--- src/rtl/memory_access.sv ---
// MEM stage of the RV32 pipeline. Runs the data-memory req/gnt/rvalid handshake, aligns store lanes,
// extends load data, stalls the front end while an access is open, and owns the MEM/WB register.
package memory_access_pkg;
    typedef enum logic [4:0] {
        ALU_ADD, ALU_SUB, ALU_SLL, ALU_SLT, ALU_SLTU, ALU_XOR, ALU_SRL, ALU_SRA, ALU_OR, ALU_AND,
        ALU_LUI, ALU_AUIPC, ALU_JAL, ALU_JALR, ALU_BEQ, ALU_BNE, ALU_BLT, ALU_BGE, ALU_BLTU, ALU_BGEU,
        ALU_LB, ALU_LH, ALU_LW, ALU_LBU, ALU_LHU, ALU_SB, ALU_SH, ALU_SW
    } alu_ctrl_e;
endpackage

module memory_access
    import memory_access_pkg::*;
#(
    parameter int              XLEN           = 32,
    parameter int              TIMEOUT_CYCLES = 256,
    parameter logic [XLEN-1:0] RESET_PC       = 32'h8000_0000
) (
    input  logic            clk_i,
    input  logic            rstn_i,
    input  logic            tb_update_i,
    output logic            tb_update_o,
    input  logic [XLEN-1:0] pcM_i,
    input  logic [XLEN-1:0] instrM_i,
    output logic [XLEN-1:0] pcM_o,
    output logic [XLEN-1:0] instrM_o,
    input  alu_ctrl_e       operationM_i,
    input  logic [XLEN-1:0] rdM_data_i,
    input  logic [4:0]      rdM_addr_i,
    input  logic            rdM_wr_ena_i,
    input  logic [XLEN-1:0] memM_addr_i,
    input  logic [XLEN-1:0] memM_wr_data_i,
    input  logic            memM_wr_ena_i,
    output logic [XLEN-1:0] forwM_data_o,
    output logic [4:0]      rdM_addr_fw_o,
    output logic            rdM_wr_ena_fw_o,
    output logic            stall_o,
    output logic            dmem_req_o,
    input  logic            dmem_gnt_i,
    output logic            dmem_we_o,
    output logic [3:0]      dmem_be_o,
    output logic [XLEN-1:0] dmem_addr_o,
    output logic [XLEN-1:0] dmem_wdata_o,
    input  logic            dmem_rvalid_i,
    input  logic [XLEN-1:0] dmem_rdata_i,
    output logic [XLEN-1:0] rdW_data_o,
    output logic [4:0]      rdW_addr_o,
    output logic            rdW_wr_ena_o,
    output logic            misaligned_o,
    output logic            bus_err_o
);

    // state  | meaning
    // IDLE   | no access open; an aligned mem op issues its request combinationally
    // REQ    | request presented, waiting for gnt
    // RESP   | request accepted, waiting for rvalid
    localparam logic [1:0] S_IDLE = 2'd0;
    localparam logic [1:0] S_REQ  = 2'd1;
    localparam logic [1:0] S_RESP = 2'd2;

    localparam logic [1:0] SZ_NONE = 2'd0;
    localparam logic [1:0] SZ_B    = 2'd1;
    localparam logic [1:0] SZ_H    = 2'd2;
    localparam logic [1:0] SZ_W    = 2'd3;

    localparam int              CNT_W    = $clog2(TIMEOUT_CYCLES);
    localparam logic [CNT_W-1:0] CNT_LAST = CNT_W'(TIMEOUT_CYCLES - 1);

    logic [1:0]       r_state;
    logic [1:0]       w_state_nxt;
    logic [CNT_W-1:0] r_cnt;

    logic             w_is_load;
    logic             w_is_store;
    logic [1:0]       w_size;
    logic             w_misaligned;
    logic             w_issue;
    logic             w_cnt_last;
    logic             w_req;
    logic             w_stall;
    logic             w_timeout;
    logic [3:0]       w_be;
    logic [XLEN-1:0]  w_wdata;
    logic [XLEN-1:0]  w_rshift;
    logic [XLEN-1:0]  w_load_data;
    logic [XLEN-1:0]  w_wb_data;
    logic             w_wb_we;

    logic [XLEN-1:0]  r_pc;
    logic [XLEN-1:0]  r_instr;
    logic [XLEN-1:0]  r_rd_data;
    logic [4:0]       r_rd_addr;
    logic             r_rd_we;
    logic             r_tb_update;
    logic             r_misaligned;
    logic             r_bus_err;

    always_comb begin
        w_is_load  = 1'b0;
        w_is_store = 1'b0;
        w_size     = SZ_NONE;
        case (operationM_i)
            ALU_LB, ALU_LBU: begin w_is_load  = 1'b1; w_size = SZ_B; end
            ALU_LH, ALU_LHU: begin w_is_load  = 1'b1; w_size = SZ_H; end
            ALU_LW:          begin w_is_load  = 1'b1; w_size = SZ_W; end
            ALU_SB:          begin w_is_store = 1'b1; w_size = SZ_B; end
            ALU_SH:          begin w_is_store = 1'b1; w_size = SZ_H; end
            ALU_SW:          begin w_is_store = 1'b1; w_size = SZ_W; end
            default:         ;
        endcase
    end

    assign w_misaligned = ((w_size == SZ_H) && memM_addr_i[0]) ||
                          ((w_size == SZ_W) && (memM_addr_i[1:0] != 2'b00));

    // Gating with rstn_i keeps the request low while reset is held, even if a mem op sits at the input.
    assign w_issue    = rstn_i && (w_size != SZ_NONE) && !w_misaligned;
    assign w_cnt_last = (r_cnt == CNT_LAST);

    always_comb begin
        w_state_nxt = r_state;
        w_req       = 1'b0;
        w_stall     = 1'b0;
        w_timeout   = 1'b0;
        case (r_state)
            S_IDLE: begin
                if (w_issue) begin
                    w_req       = 1'b1;
                    w_stall     = 1'b1;
                    w_state_nxt = dmem_gnt_i ? S_RESP : S_REQ;
                end
            end
            S_REQ: begin
                if (w_cnt_last) begin
                    w_timeout   = 1'b1;
                    w_state_nxt = S_IDLE;
                end else begin
                    w_req   = 1'b1;
                    w_stall = 1'b1;
                    if (dmem_gnt_i) w_state_nxt = S_RESP;
                end
            end
            S_RESP: begin
                // A response arriving on the last counted cycle still completes normally.
                if (dmem_rvalid_i) begin
                    w_state_nxt = S_IDLE;
                end else if (w_cnt_last) begin
                    w_timeout   = 1'b1;
                    w_state_nxt = S_IDLE;
                end else begin
                    w_stall = 1'b1;
                end
            end
            default: w_state_nxt = S_IDLE;
        endcase
    end

    always_ff @(posedge clk_i or negedge rstn_i) begin
        if (!rstn_i) begin
            r_state <= S_IDLE;
            r_cnt   <= '0;
        end else begin
            r_state <= w_state_nxt;
            if (r_state == S_IDLE || w_state_nxt == S_IDLE) r_cnt <= '0;
            else                                             r_cnt <= r_cnt + 1'b1;
        end
    end

    always_comb begin
        w_be    = 4'b1111;
        w_wdata = memM_wr_data_i;
        case (w_size)
            SZ_B: begin
                w_be    = 4'b0001 << memM_addr_i[1:0];
                w_wdata = {4{memM_wr_data_i[7:0]}};
            end
            SZ_H: begin
                w_be    = memM_addr_i[1] ? 4'b1100 : 4'b0011;
                w_wdata = {2{memM_wr_data_i[15:0]}};
            end
            default: ;
        endcase
    end

    assign w_rshift = dmem_rdata_i >> {memM_addr_i[1:0], 3'b000};

    always_comb begin
        w_load_data = w_rshift;
        case (operationM_i)
            ALU_LB:  w_load_data = {{24{w_rshift[7]}}, w_rshift[7:0]};
            ALU_LBU: w_load_data = {24'h0, w_rshift[7:0]};
            ALU_LH:  w_load_data = {{16{w_rshift[15]}}, w_rshift[15:0]};
            ALU_LHU: w_load_data = {16'h0, w_rshift[15:0]};
            default: ;
        endcase
    end

    // The decode store flag also suppresses writeback, so a store never writes rd either way.
    assign w_wb_data = w_is_load ? w_load_data : rdM_data_i;
    assign w_wb_we   = rdM_wr_ena_i && !w_is_store && !memM_wr_ena_i && !w_misaligned && !w_timeout;

    always_ff @(posedge clk_i or negedge rstn_i) begin
        if (!rstn_i) begin
            r_pc         <= RESET_PC;
            r_instr      <= XLEN'(32'h13);
            r_rd_data    <= '0;
            r_rd_addr    <= '0;
            r_rd_we      <= 1'b0;
            r_tb_update  <= 1'b0;
            r_misaligned <= 1'b0;
            r_bus_err    <= 1'b0;
        end else begin
            r_pc         <= pcM_i;
            r_instr      <= instrM_i;
            r_rd_data    <= w_wb_data;
            r_rd_addr    <= rdM_addr_i;
            r_rd_we      <= !w_stall && w_wb_we;
            r_tb_update  <= !w_stall && tb_update_i;
            r_misaligned <= !w_stall && w_misaligned;
            r_bus_err    <= w_timeout;
        end
    end

    assign forwM_data_o    = rdM_data_i;
    assign rdM_addr_fw_o   = rdM_addr_i;
    assign rdM_wr_ena_fw_o = rdM_wr_ena_i;

    assign stall_o      = w_stall;
    assign dmem_req_o   = w_req;
    assign dmem_we_o    = w_is_store;
    assign dmem_be_o    = w_be;
    assign dmem_addr_o  = {memM_addr_i[XLEN-1:2], 2'b00};
    assign dmem_wdata_o = w_wdata;

    assign pcM_o        = r_pc;
    assign instrM_o     = r_instr;
    assign rdW_data_o   = r_rd_data;
    assign rdW_addr_o   = r_rd_addr;
    assign rdW_wr_ena_o = r_rd_we;
    assign tb_update_o  = r_tb_update;
    assign misaligned_o = r_misaligned;
    assign bus_err_o    = r_bus_err;

endmodule

--- config.mk ---
export PLATFORM = asap7
export DESIGN_NAME = memory_access
export DESIGN_NICKNAME = d
export VERILOG_FILES = /design/src/rtl/memory_access.sv
export SDC_FILE = /design/constraint.sdc
export NUM_CORES = 1
export LEC_CHECK = 0
export BUFFER_PORTS_ARGS = -buffer_cell BUFx2_ASAP7_75t_R
export CAP_MARGIN = 20
export CORE_MARGIN = 1.5
export CORE_UTILIZATION = 48
export CORNER = WC
export DETAILED_ROUTE_END_ITERATION = 6
export GPL_TIMING_DRIVEN = 0
export PLACE_DENSITY = 0.87
export SLEW_MARGIN = 20
export SYNTH_ARGS = -nofsm -noshare
export SYNTH_HDL_FRONTEND = slang
export SYNTH_SLANG_ARGS = --single-unit
--- constraint.sdc ---
# times in ps, capacitances in fF
create_clock -name clk_i -period 920 [get_ports clk_i]
set_input_delay 184 -clock clk_i [delete_from_list [all_inputs] [get_ports clk_i]]
set_output_delay 184 -clock clk_i [all_outputs]
set_load 1 [all_outputs]
Word-level counts from Yosys, hierarchy flattened. Index checks and enable logic that the tools add are counted.

Add/subtract/negate cells: 1. Eq/ne operators: 14. Shift operators: 2. Multiplexer cells: 24. Reduce and logical (&&, ||, !) cells: 27.

Operators by type and width (count): $pmux W32 S4 (1); $pmux W32 S2 (1); $eq A5 B5 Y1 const B (8); $mux W32 (1); $shr A32 B5 Y32 (1); $mux W2 (6); $pmux W2 S3 (2); $logic_and A1 B1 Y1 (11); $reduce_or A3 Y1 (3); $add A8 B1 Y8 const B (1); $eq A8 B8 Y1 const B (1); $mux W8 (1); $pmux W4 S2 (1); $mux W1 (7); $eq A2 B2 Y1 const B (3); $logic_not A1 Y1 (5); $reduce_or A5 Y1 (1); $eq A2 B1 Y1 const B (2); $logic_not A2 Y1 (2); $mux W4 (1); $pmux W1 S2 (2); $reduce_bool A2 Y1 (2); $shl A1 B2 Y4 const A (1); $pmux W1 S3 (1); other kinds (2) (3).

Register bits: 115. Logic and storage cells: 78.

Depth between registers and ports, before layout. Gate-level depths: netlist of run 1.

Word-level depth: 13. Gate-level depth with buffers: 8. Gate-level depth less buffers: 6.

Worst setup path after synthesis of run 1. Ideal clock, no wire load.

Kind: input port to output port. Start point: in operationM_i[1]. End point: out dmem_wdata_o[16]. Arrival: 489.8 ps. Path slack: 246.2 ps. Cell stages on the path: 8. Buffers on the path: 3. Path through: BUFx4f AND2x2 OA211x2 OA21x2 BUFx3 OR2x2 BUFx3 AO21x1.

Word-level cells in the longest chain between the ends: 5. Elaborated cells on any way between the ends: 15. Classes of those cells: 10 x eq/ne; 2 x mux; 3 x reduce/logical.

Ends and longest elaborated chain: start: declaration (RTL line 26) `input alu_ctrl_e operationM_i,`; $eq A5 B5 Y1 (RTL line 101) `case (operationM_i)`; $reduce_or A3 Y1 (no source line) / $reduce_or A2 Y1 (equally long branches); $pmux W2 S3 (*) (RTL line 101); $eq A2 B2 Y1 / $eq A2 B1 Y1 (equally long branches) (RTL line 171) `case (w_size)`; $pmux W32 S2 (*) (RTL line 171); end: declaration (RTL line 42) `output logic [XLEN-1:0] dmem_wdata_o,`.

Mark *: on every way between the ends. The rest lies on a longest branch, timed or not.

Worst setup path after layout of run 1.
Start point: in rstn_i. End point: out dmem_req_o.

Word-level cells in the longest chain between the ends: 4.

Ends and longest elaborated chain: start: declaration (RTL line 19) `input logic rstn_i,`; $logic_and A1 B1 Y1 (2 in series) (RTL line 116) `assign w_issue = rstn_i && (w_size != SZ_NONE) && !w_misaligned;`; $mux W1 (RTL line 126) `if (w_issue) begin`; $pmux W1 S2 (RTL line 124) `case (r_state)`; end: declaration (RTL line 37) `output logic dmem_req_o,`.

No other way between the ends.

==> results of run 1 <==
[registers in the layout (all words and copies together) (netlist names)]
name	count
bus_err_o	1
instrM_o	32
misaligned_o	1
pcM_o	32
r_cnt	8
r_state	2
rdW_addr_o	5
rdW_data_o	32
rdW_wr_ena_o	1
tb_update_o	1
[how the worst max path moves through the flow]
stage	slack, ps	startpoint	to
6_report	131	rstn_i	dmem_req_o
2_1_floorplan	246	operationM_i[1]	dmem_wdata_o[16]
3_5_place_dp	144	rstn_i	dmem_req_o
3_3_place_gp	-121	rstn_i	dmem_req_o
4_1_cts	143	rstn_i	dmem_req_o
5_1_grt	116	rstn_i	dmem_req_o
[cells by family (layout without fill, tap and decap cells)]
| family | after synthesis | in the layout | share of synthesized area (%) |
|---|---|---|---|
| buffers and inverters | 222 | 642 | 16.3 |
| AO/OA/AOI/OAI | 124 | 124 | 16.6 |
| AND/OR/NAND/NOR | 132 | 132 | 14.3 |
| flip-flops | 115 | 115 | 52.3 |
| XOR/XNOR | 2 | 2 | 0.385 |
| other | 2 | 117 | 0.105 |
[cells in the final DEF, fill, tap and decap left out, types with 7 or more instances in the layout]
cell	instances
BUFx2	475
INVx1	115
DFFASRHQNx1	115
TIEHIx1	115
AND2x2	56
AO21x1	55
AND3x1	33
OA22x2	24
BUFx10	17
OR2x2	10
NAND2x1	10
OA211x2	9
AOI21x1	8
AO221x1	8
OR3x1	7
AO22x1	7
[layout make-up]
class                      instances  share of cell area, %
clock inverter                    12                   1.27
tie                              117                   4.07
clock buffer                      20                   3.04
inverter                         119                   4.25
buffer                           103                   6.60
sequential                       115                   34.7
timing repair buffer             388                   23.1
multi-input combinational        258                   20.8
tap                               96                   2.23
[per-layer routing]
metal | global-route usage [%] | vias to the layer above
M7 | 0 | -
M6 | 0 | 0
M5 | 6.10 | 2
M4 | 9.96 | 242
M3 | 27.9 | 983
M2 | 25.8 | 3886
M1 | - | 2742
[worst reg2reg max path, stage by stage (launching register included)]
cell and delay, ps:
DFFASRHQNx1 117, OR4x1 86, OR3x1 66, OR3x1 50, BUFx3 40, NAND2x2 28, AND3x1 42
[where the power goes]
part / total (mW) / internal [mW] / switching [mW]
Combinational: 0.0706 / 0.0372 / 0.0325
Sequential: 0.0998 / 0.0971 / 0.00242
Clock: 0.127 / 0.0732 / 0.0537
[through the flow]
step / hold slack (ps) / setup TNS (ps) / util [%] / power, mW
floorplan: 98.5 / 0 / - / 0.136
global placement: 103 / -240 / 70.2 / 0.169
detailed placement: 104 / 0 / 70.7 / 0.171
CTS: 57.4 / 0 / 73.9 / 0.298
global route: 51.2 / 0 / 73.9 / 0.306
finish: 59.5 / 0 / 73.9 / 0.297
==> metrics.txt, run 1 <==
status finished, final reports clean; Area growth syn-to-layout 50.6%; Core ar. roughly 170 um2; sequential share of the synthesized area a little over half; Slew @ Worst Pin around 110 ps; Hold Fails Final Rpt 0; Initial Util 49.0%; synth unique cells 37; flop-to-flop setup slack 459 ps; Worst EP arrival between 600 and 700 ps; I/O pins ~420; Stages on worst setup path 10; Setup Skew between 7 and 8 ps; total wire length 3150 um; Worst R2R End tb_update_o$_DFF_PN0_; ys flop type DFFASRHQNx1; placed cell area approximately 120 um2; top post-synthesis cells by count DFFASRHQNx1, INVx1, BUFx2, AND2x2, AO21x1; Finished Cell Area between 100 and 150 um2; critical path, cell by cell BUFx6f, BUFx16f, BUFx24, AND3x1, AND2x2, INVx1, OA21x2, BUFx3, NAND2x1, BUFx2; PwrDens between 2000 and 2500 nW/um2; DP Wirelength 2470 um; via/cell ratio around 6.4; Iter 0 DRT Violations ~260; leakage power roughly 1300 nW; Setup violations, final 0; Worst Hold Class in -> async; H-tree depth 4; M2 Routed Length roughly 830 um; hold buffers post-CTS 0; # port buffers 386; Peak VDD IR slightly below 1000 uV; share of the synthesized area in the top cell type between 50% and 60%; M4 wire len approximately 650 um; unrepaired setup endpoints after global routing no; area of the multi-input gates between 20 and 30 um2; max-slew violations 0; CTS clk-pin slew, worst paths ~22 ps; CTS tree done; Max clock buf depth 2; crit share post-route between 80 and 90%; Max FO, Critical Path 47; Synth warnings 1; post-cts resize count 0; final setup margin between 100 and 150 ps; antenna cells 0; largest net degree at the start of global routing 48; Clock Latency Late Sink roughly 120 ps; final std cells w/o fill approximately 1.2k; Pre-antenna DRT Iters 4; clock sink count 115; Register-to-Register Path Depth 6; Critical Path Start Type input port; layout cell share with drive strength beyond 1 around 56%; # placed instances about 1.2k; Crit Path Class in -> out; RR Startpoint r_cnt[0]$_DFF_PN0_; DR vias approximately 8k; fmax roughly 1300 MHz; first-pass GRT wire length around 4500 um; WP data required approximately 740 ps; Die Wd approximately 16 um; Worst path slowest cell BUFx16f; row cnt 48; CP delay by family, top buffers and inverters; number of fill cells in the layout between 700 and 800; buffer and inverter count on the worst path 6; synth top area cells DFFASRHQNx1, BUFx2, INVx1; M3 WL post-DR ~1400 um; Die Y between 15 and 20 um; Max-Cap Viols 0; pre-CTS WS between 100 and 150 ps; Critical Path Max Stage Delay 59 ps; # DRC 0; GP Congestion between 0.6 and 0.7; Avg Cell Area, Syn approximately 0.14 um2; Total GRT Usage around 14%; Final Critical Period between 700 and 800 ps; drt wl/cell 2.57 um; async set-reset flop share out of synthesis 100%; area leader, netlist DFFASRHQNx1; #FFs+latches synth between 100 and 150; Reg area approximately 44 um2; Post-Synthesis Cells 597; vias in the first global route 7309; root buffer cell BUFx4; Routed Antenna Nets 0; CTS Buf Count 17; slew margin rel. between 60 and 70%; Layout Nets around 1.3k; setup repair bufs after CTS 0; Mapped Area about 83 um2; aggregate global routing overflow 0; CP Capture Type primary output; full die area 262 um2
Note: power is estimated with default switching activity, not from simulation.
==> run 2, diff against run 1 <==
- BUFFER_PORTS_ARGS: -buffer_cell BUFx2_ASAP7_75t_R -> unset
- CORE_UTILIZATION: 48 -> 55
- DONT_BUFFER_PORTS: unset -> 1
- PLACE_DENSITY: 0.87 -> 0.73
==> run 2 against run 1 <==
Compared with the run above: via count decreased by 26%; worst setup slack improved by 70 ps; power fell by 9.6%; non-clock buffer count down 387; fmax up 9.8%; clock-buffer cell count is 3 higher; clock skew down 1.0 ps; sequential share of layout area up 10 points; register-to-register slack worse by 3 ps; largest cell class unchanged.
==> metrics.txt, run 2 (same netlist as run 1, synthesis figures left out) <==
clock sink count 115 (unchanged); Setup violations, final 0 (unchanged); status finished, final reports clean; drt wl/cell 2.86 um (+11%); WP data required 736 ps (about the same); fmax 1390 MHz (+9.8%); GP Congestion 0.611 (-5.4%); Core ar. 149 um2 (-12%); Psw 74.0 uW (-17%); M3 WL post-DR 982 um (-32%); flop-to-flop setup slack 455 ps (-3 ps); CTS tree done; most frequent cells in the layout INVx1, DFFASRHQNx1, TIEHIx1; Die Wd 15.3 um (-5.4%); Reg power frac 37.1% (+3.5 points); share of power burned in the clock network 47.4% (+4.7 points); Final Critical Period 719 ps (-70.4 ps); Area growth syn-to-layout 15.8%; total wire length 2390 um (-24%); PwrDens 2780 nW/um2 (+18%); final sum of negative setup slack 0 ps (unchanged); Layout Nets 941 (-29%); Hold Fails Final Rpt 0 (unchanged); DR vias 5800 (-26%); H-tree depth 4 (unchanged); Die Y 15.3 um (-5.4%); Worst EP arrival 535 ps (-70 ps); M2 Routed Length 627 um (-25%); Max FO, Critical Path 7 (-85%); max-slew violations 0 (unchanged); largest net degree at the start of global routing 117 (+140%); I/O pins 423 (unchanged); leakage power 888 nW (-30%); unrepaired setup endpoints after global routing no; Iter 0 DRT Violations 197 (-24%); vias in the first global route 5804 (-21%); antenna cells 0 (unchanged); Clock Latency Late Sink 121 ps (-2 ps); CTS clk-pin slew, worst paths 22 ps (about the same); Finished Cell Area 96.6 um2 (-23%); M4 wire len 481 um (-25%); Initial Util 56.0% (+7.0 points); Routed Antenna Nets 0 (unchanged); Pre-antenna DRT Iters 4 (unchanged); Worst Hold Class in -> async; DP Wirelength 2050 um (-17%); full die area 235 um2 (-10%); pre-CTS WS 222 ps (+78.6 ps); Total GRT Usage 12.0% (-2.1 points); post-cts resize count 0 (unchanged); Slew @ Worst Pin 171 ps (+57.4 ps); CTS Buf Count 17 (unchanged); final setup margin 201 ps (+70.4 ps); root buffer cell BUFx4; aggregate global routing overflow 0 (unchanged); # DRC 0 (unchanged); Setup Skew 6.77 ps (-1.01 ps); Crit Path Class reg -> out; internal power 194 uW (-6.6%); row cnt 45 (-6.3%); setup repair bufs after CTS 0 (unchanged); hold buffers post-CTS 0 (unchanged); Peak VDD IR 1180 uV (+22%); switching portion of total power 27.5% (-2.3 points); Core Util, Final 64.9% (-9.0 points); placed cell area 91.1 um2 (-24%); # port buffers 0 (-100%); crit share post-route 78.1% (-7.6 points); first-pass GRT wire length 3380 um (-25%); slew margin rel. 46.6% (-18 points); CP Capture Type primary output; via/cell ratio 6.95 (+8.6%); Max clock buf depth 2 (unchanged); Critical Path Start Type flop; layout cell share with drive strength beyond 1 33.8% (-23 points); Max-Cap Viols 0 (unchanged); Gate power share 15.5% (-8.2 points)
[run 2: changes by cell type in the layout (fill, tap and decap cells not counted), sizes merged]
cell	before	now
CKINVDC	2	0
INV	129	128
BUF	511	127
[run 2: layer usage]
| layer | part of all wire, % | GRT usage (%) | up-vias |
|---|---|---|---|
| M1 | - | - | 1968 |
| M2 | 26 | 21.4 | 2863 |
| M3 | 41 | 21.3 | 725 |
| M4 | 20 | 9.46 | 244 |
| M5 | 13 | 8.08 | 0 |
| M6 | 0 | 0 | 0 |
| M7 | 0 | 0 | - |
[run 2: critical path: stages, from the launching register on]
cell,delay [ps]
DFFASRHQNx1,117
OR4x1,87
OR3x1,67
OR3x1,51
BUFx3,41
NAND2x2,28
NAND2x1,21
[run 2: final cells by class]
type	instances	area (um2)
buffer	103	8.30
clock buffer	23	4.24
clock inverter	9	0.860
fill	708	52.3
inverter	119	5.34
multi-input combinational	258	26.1
sequential	115	43.6
tap	90	2.62
tie	117	5.12
timing repair buffer	1	0.437
[run 2: path summary, 6_finish.rpt]
| kind | start | endpoint | depth (start not counted) |
|---|---|---|---|
| worst max-delay path | r_cnt[0]$_DFF_PN0_ | stall_o | 6 |
| worst min-delay path | rstn_i | rdW_data_o[8]$_DFF_PN0_ | 0 |
| worst max register to register | r_cnt[0]$_DFF_PN0_ | tb_update_o$_DFF_PN0_ | 6 |
| worst min register to register | r_cnt[3]$_DFF_PN0_ | r_cnt[3]$_DFF_PN0_ | 2 |
| max in group asynchronous | rstn_i | instrM_o[0]$_DFF_PN1_ | 1 |
| min in group clk_i | pcM_i[7] | pcM_o[7]$_DFF_PN0_ | 0 |
[run 2: stage by stage]
step / cells / hold slack, ps / total power, mW
6_report: 835 / 25.8 / 0.269
5_1_grt: 835 / 16.6 / 0.277
4_1_cts: 834 / 26.8 / 0.268
2_1_floorplan: 712 / 98.5 / 0.136
3_3_place_gp: 802 / 102 / 0.141
3_5_place_dp: 802 / 104 / 0.141
[run 2: power by group through the flow]
stage	combinational [mW]	sequential (mW)	clock (mW)
finish	0.0417	0.0997	0.127
detailed placement	0.0395	0.102	0
floorplan	0.0347	0.101	0
CTS	0.0397	0.0997	0.129
global placement	0.0394	0.101	0
global route	0.0442	0.100	0.133
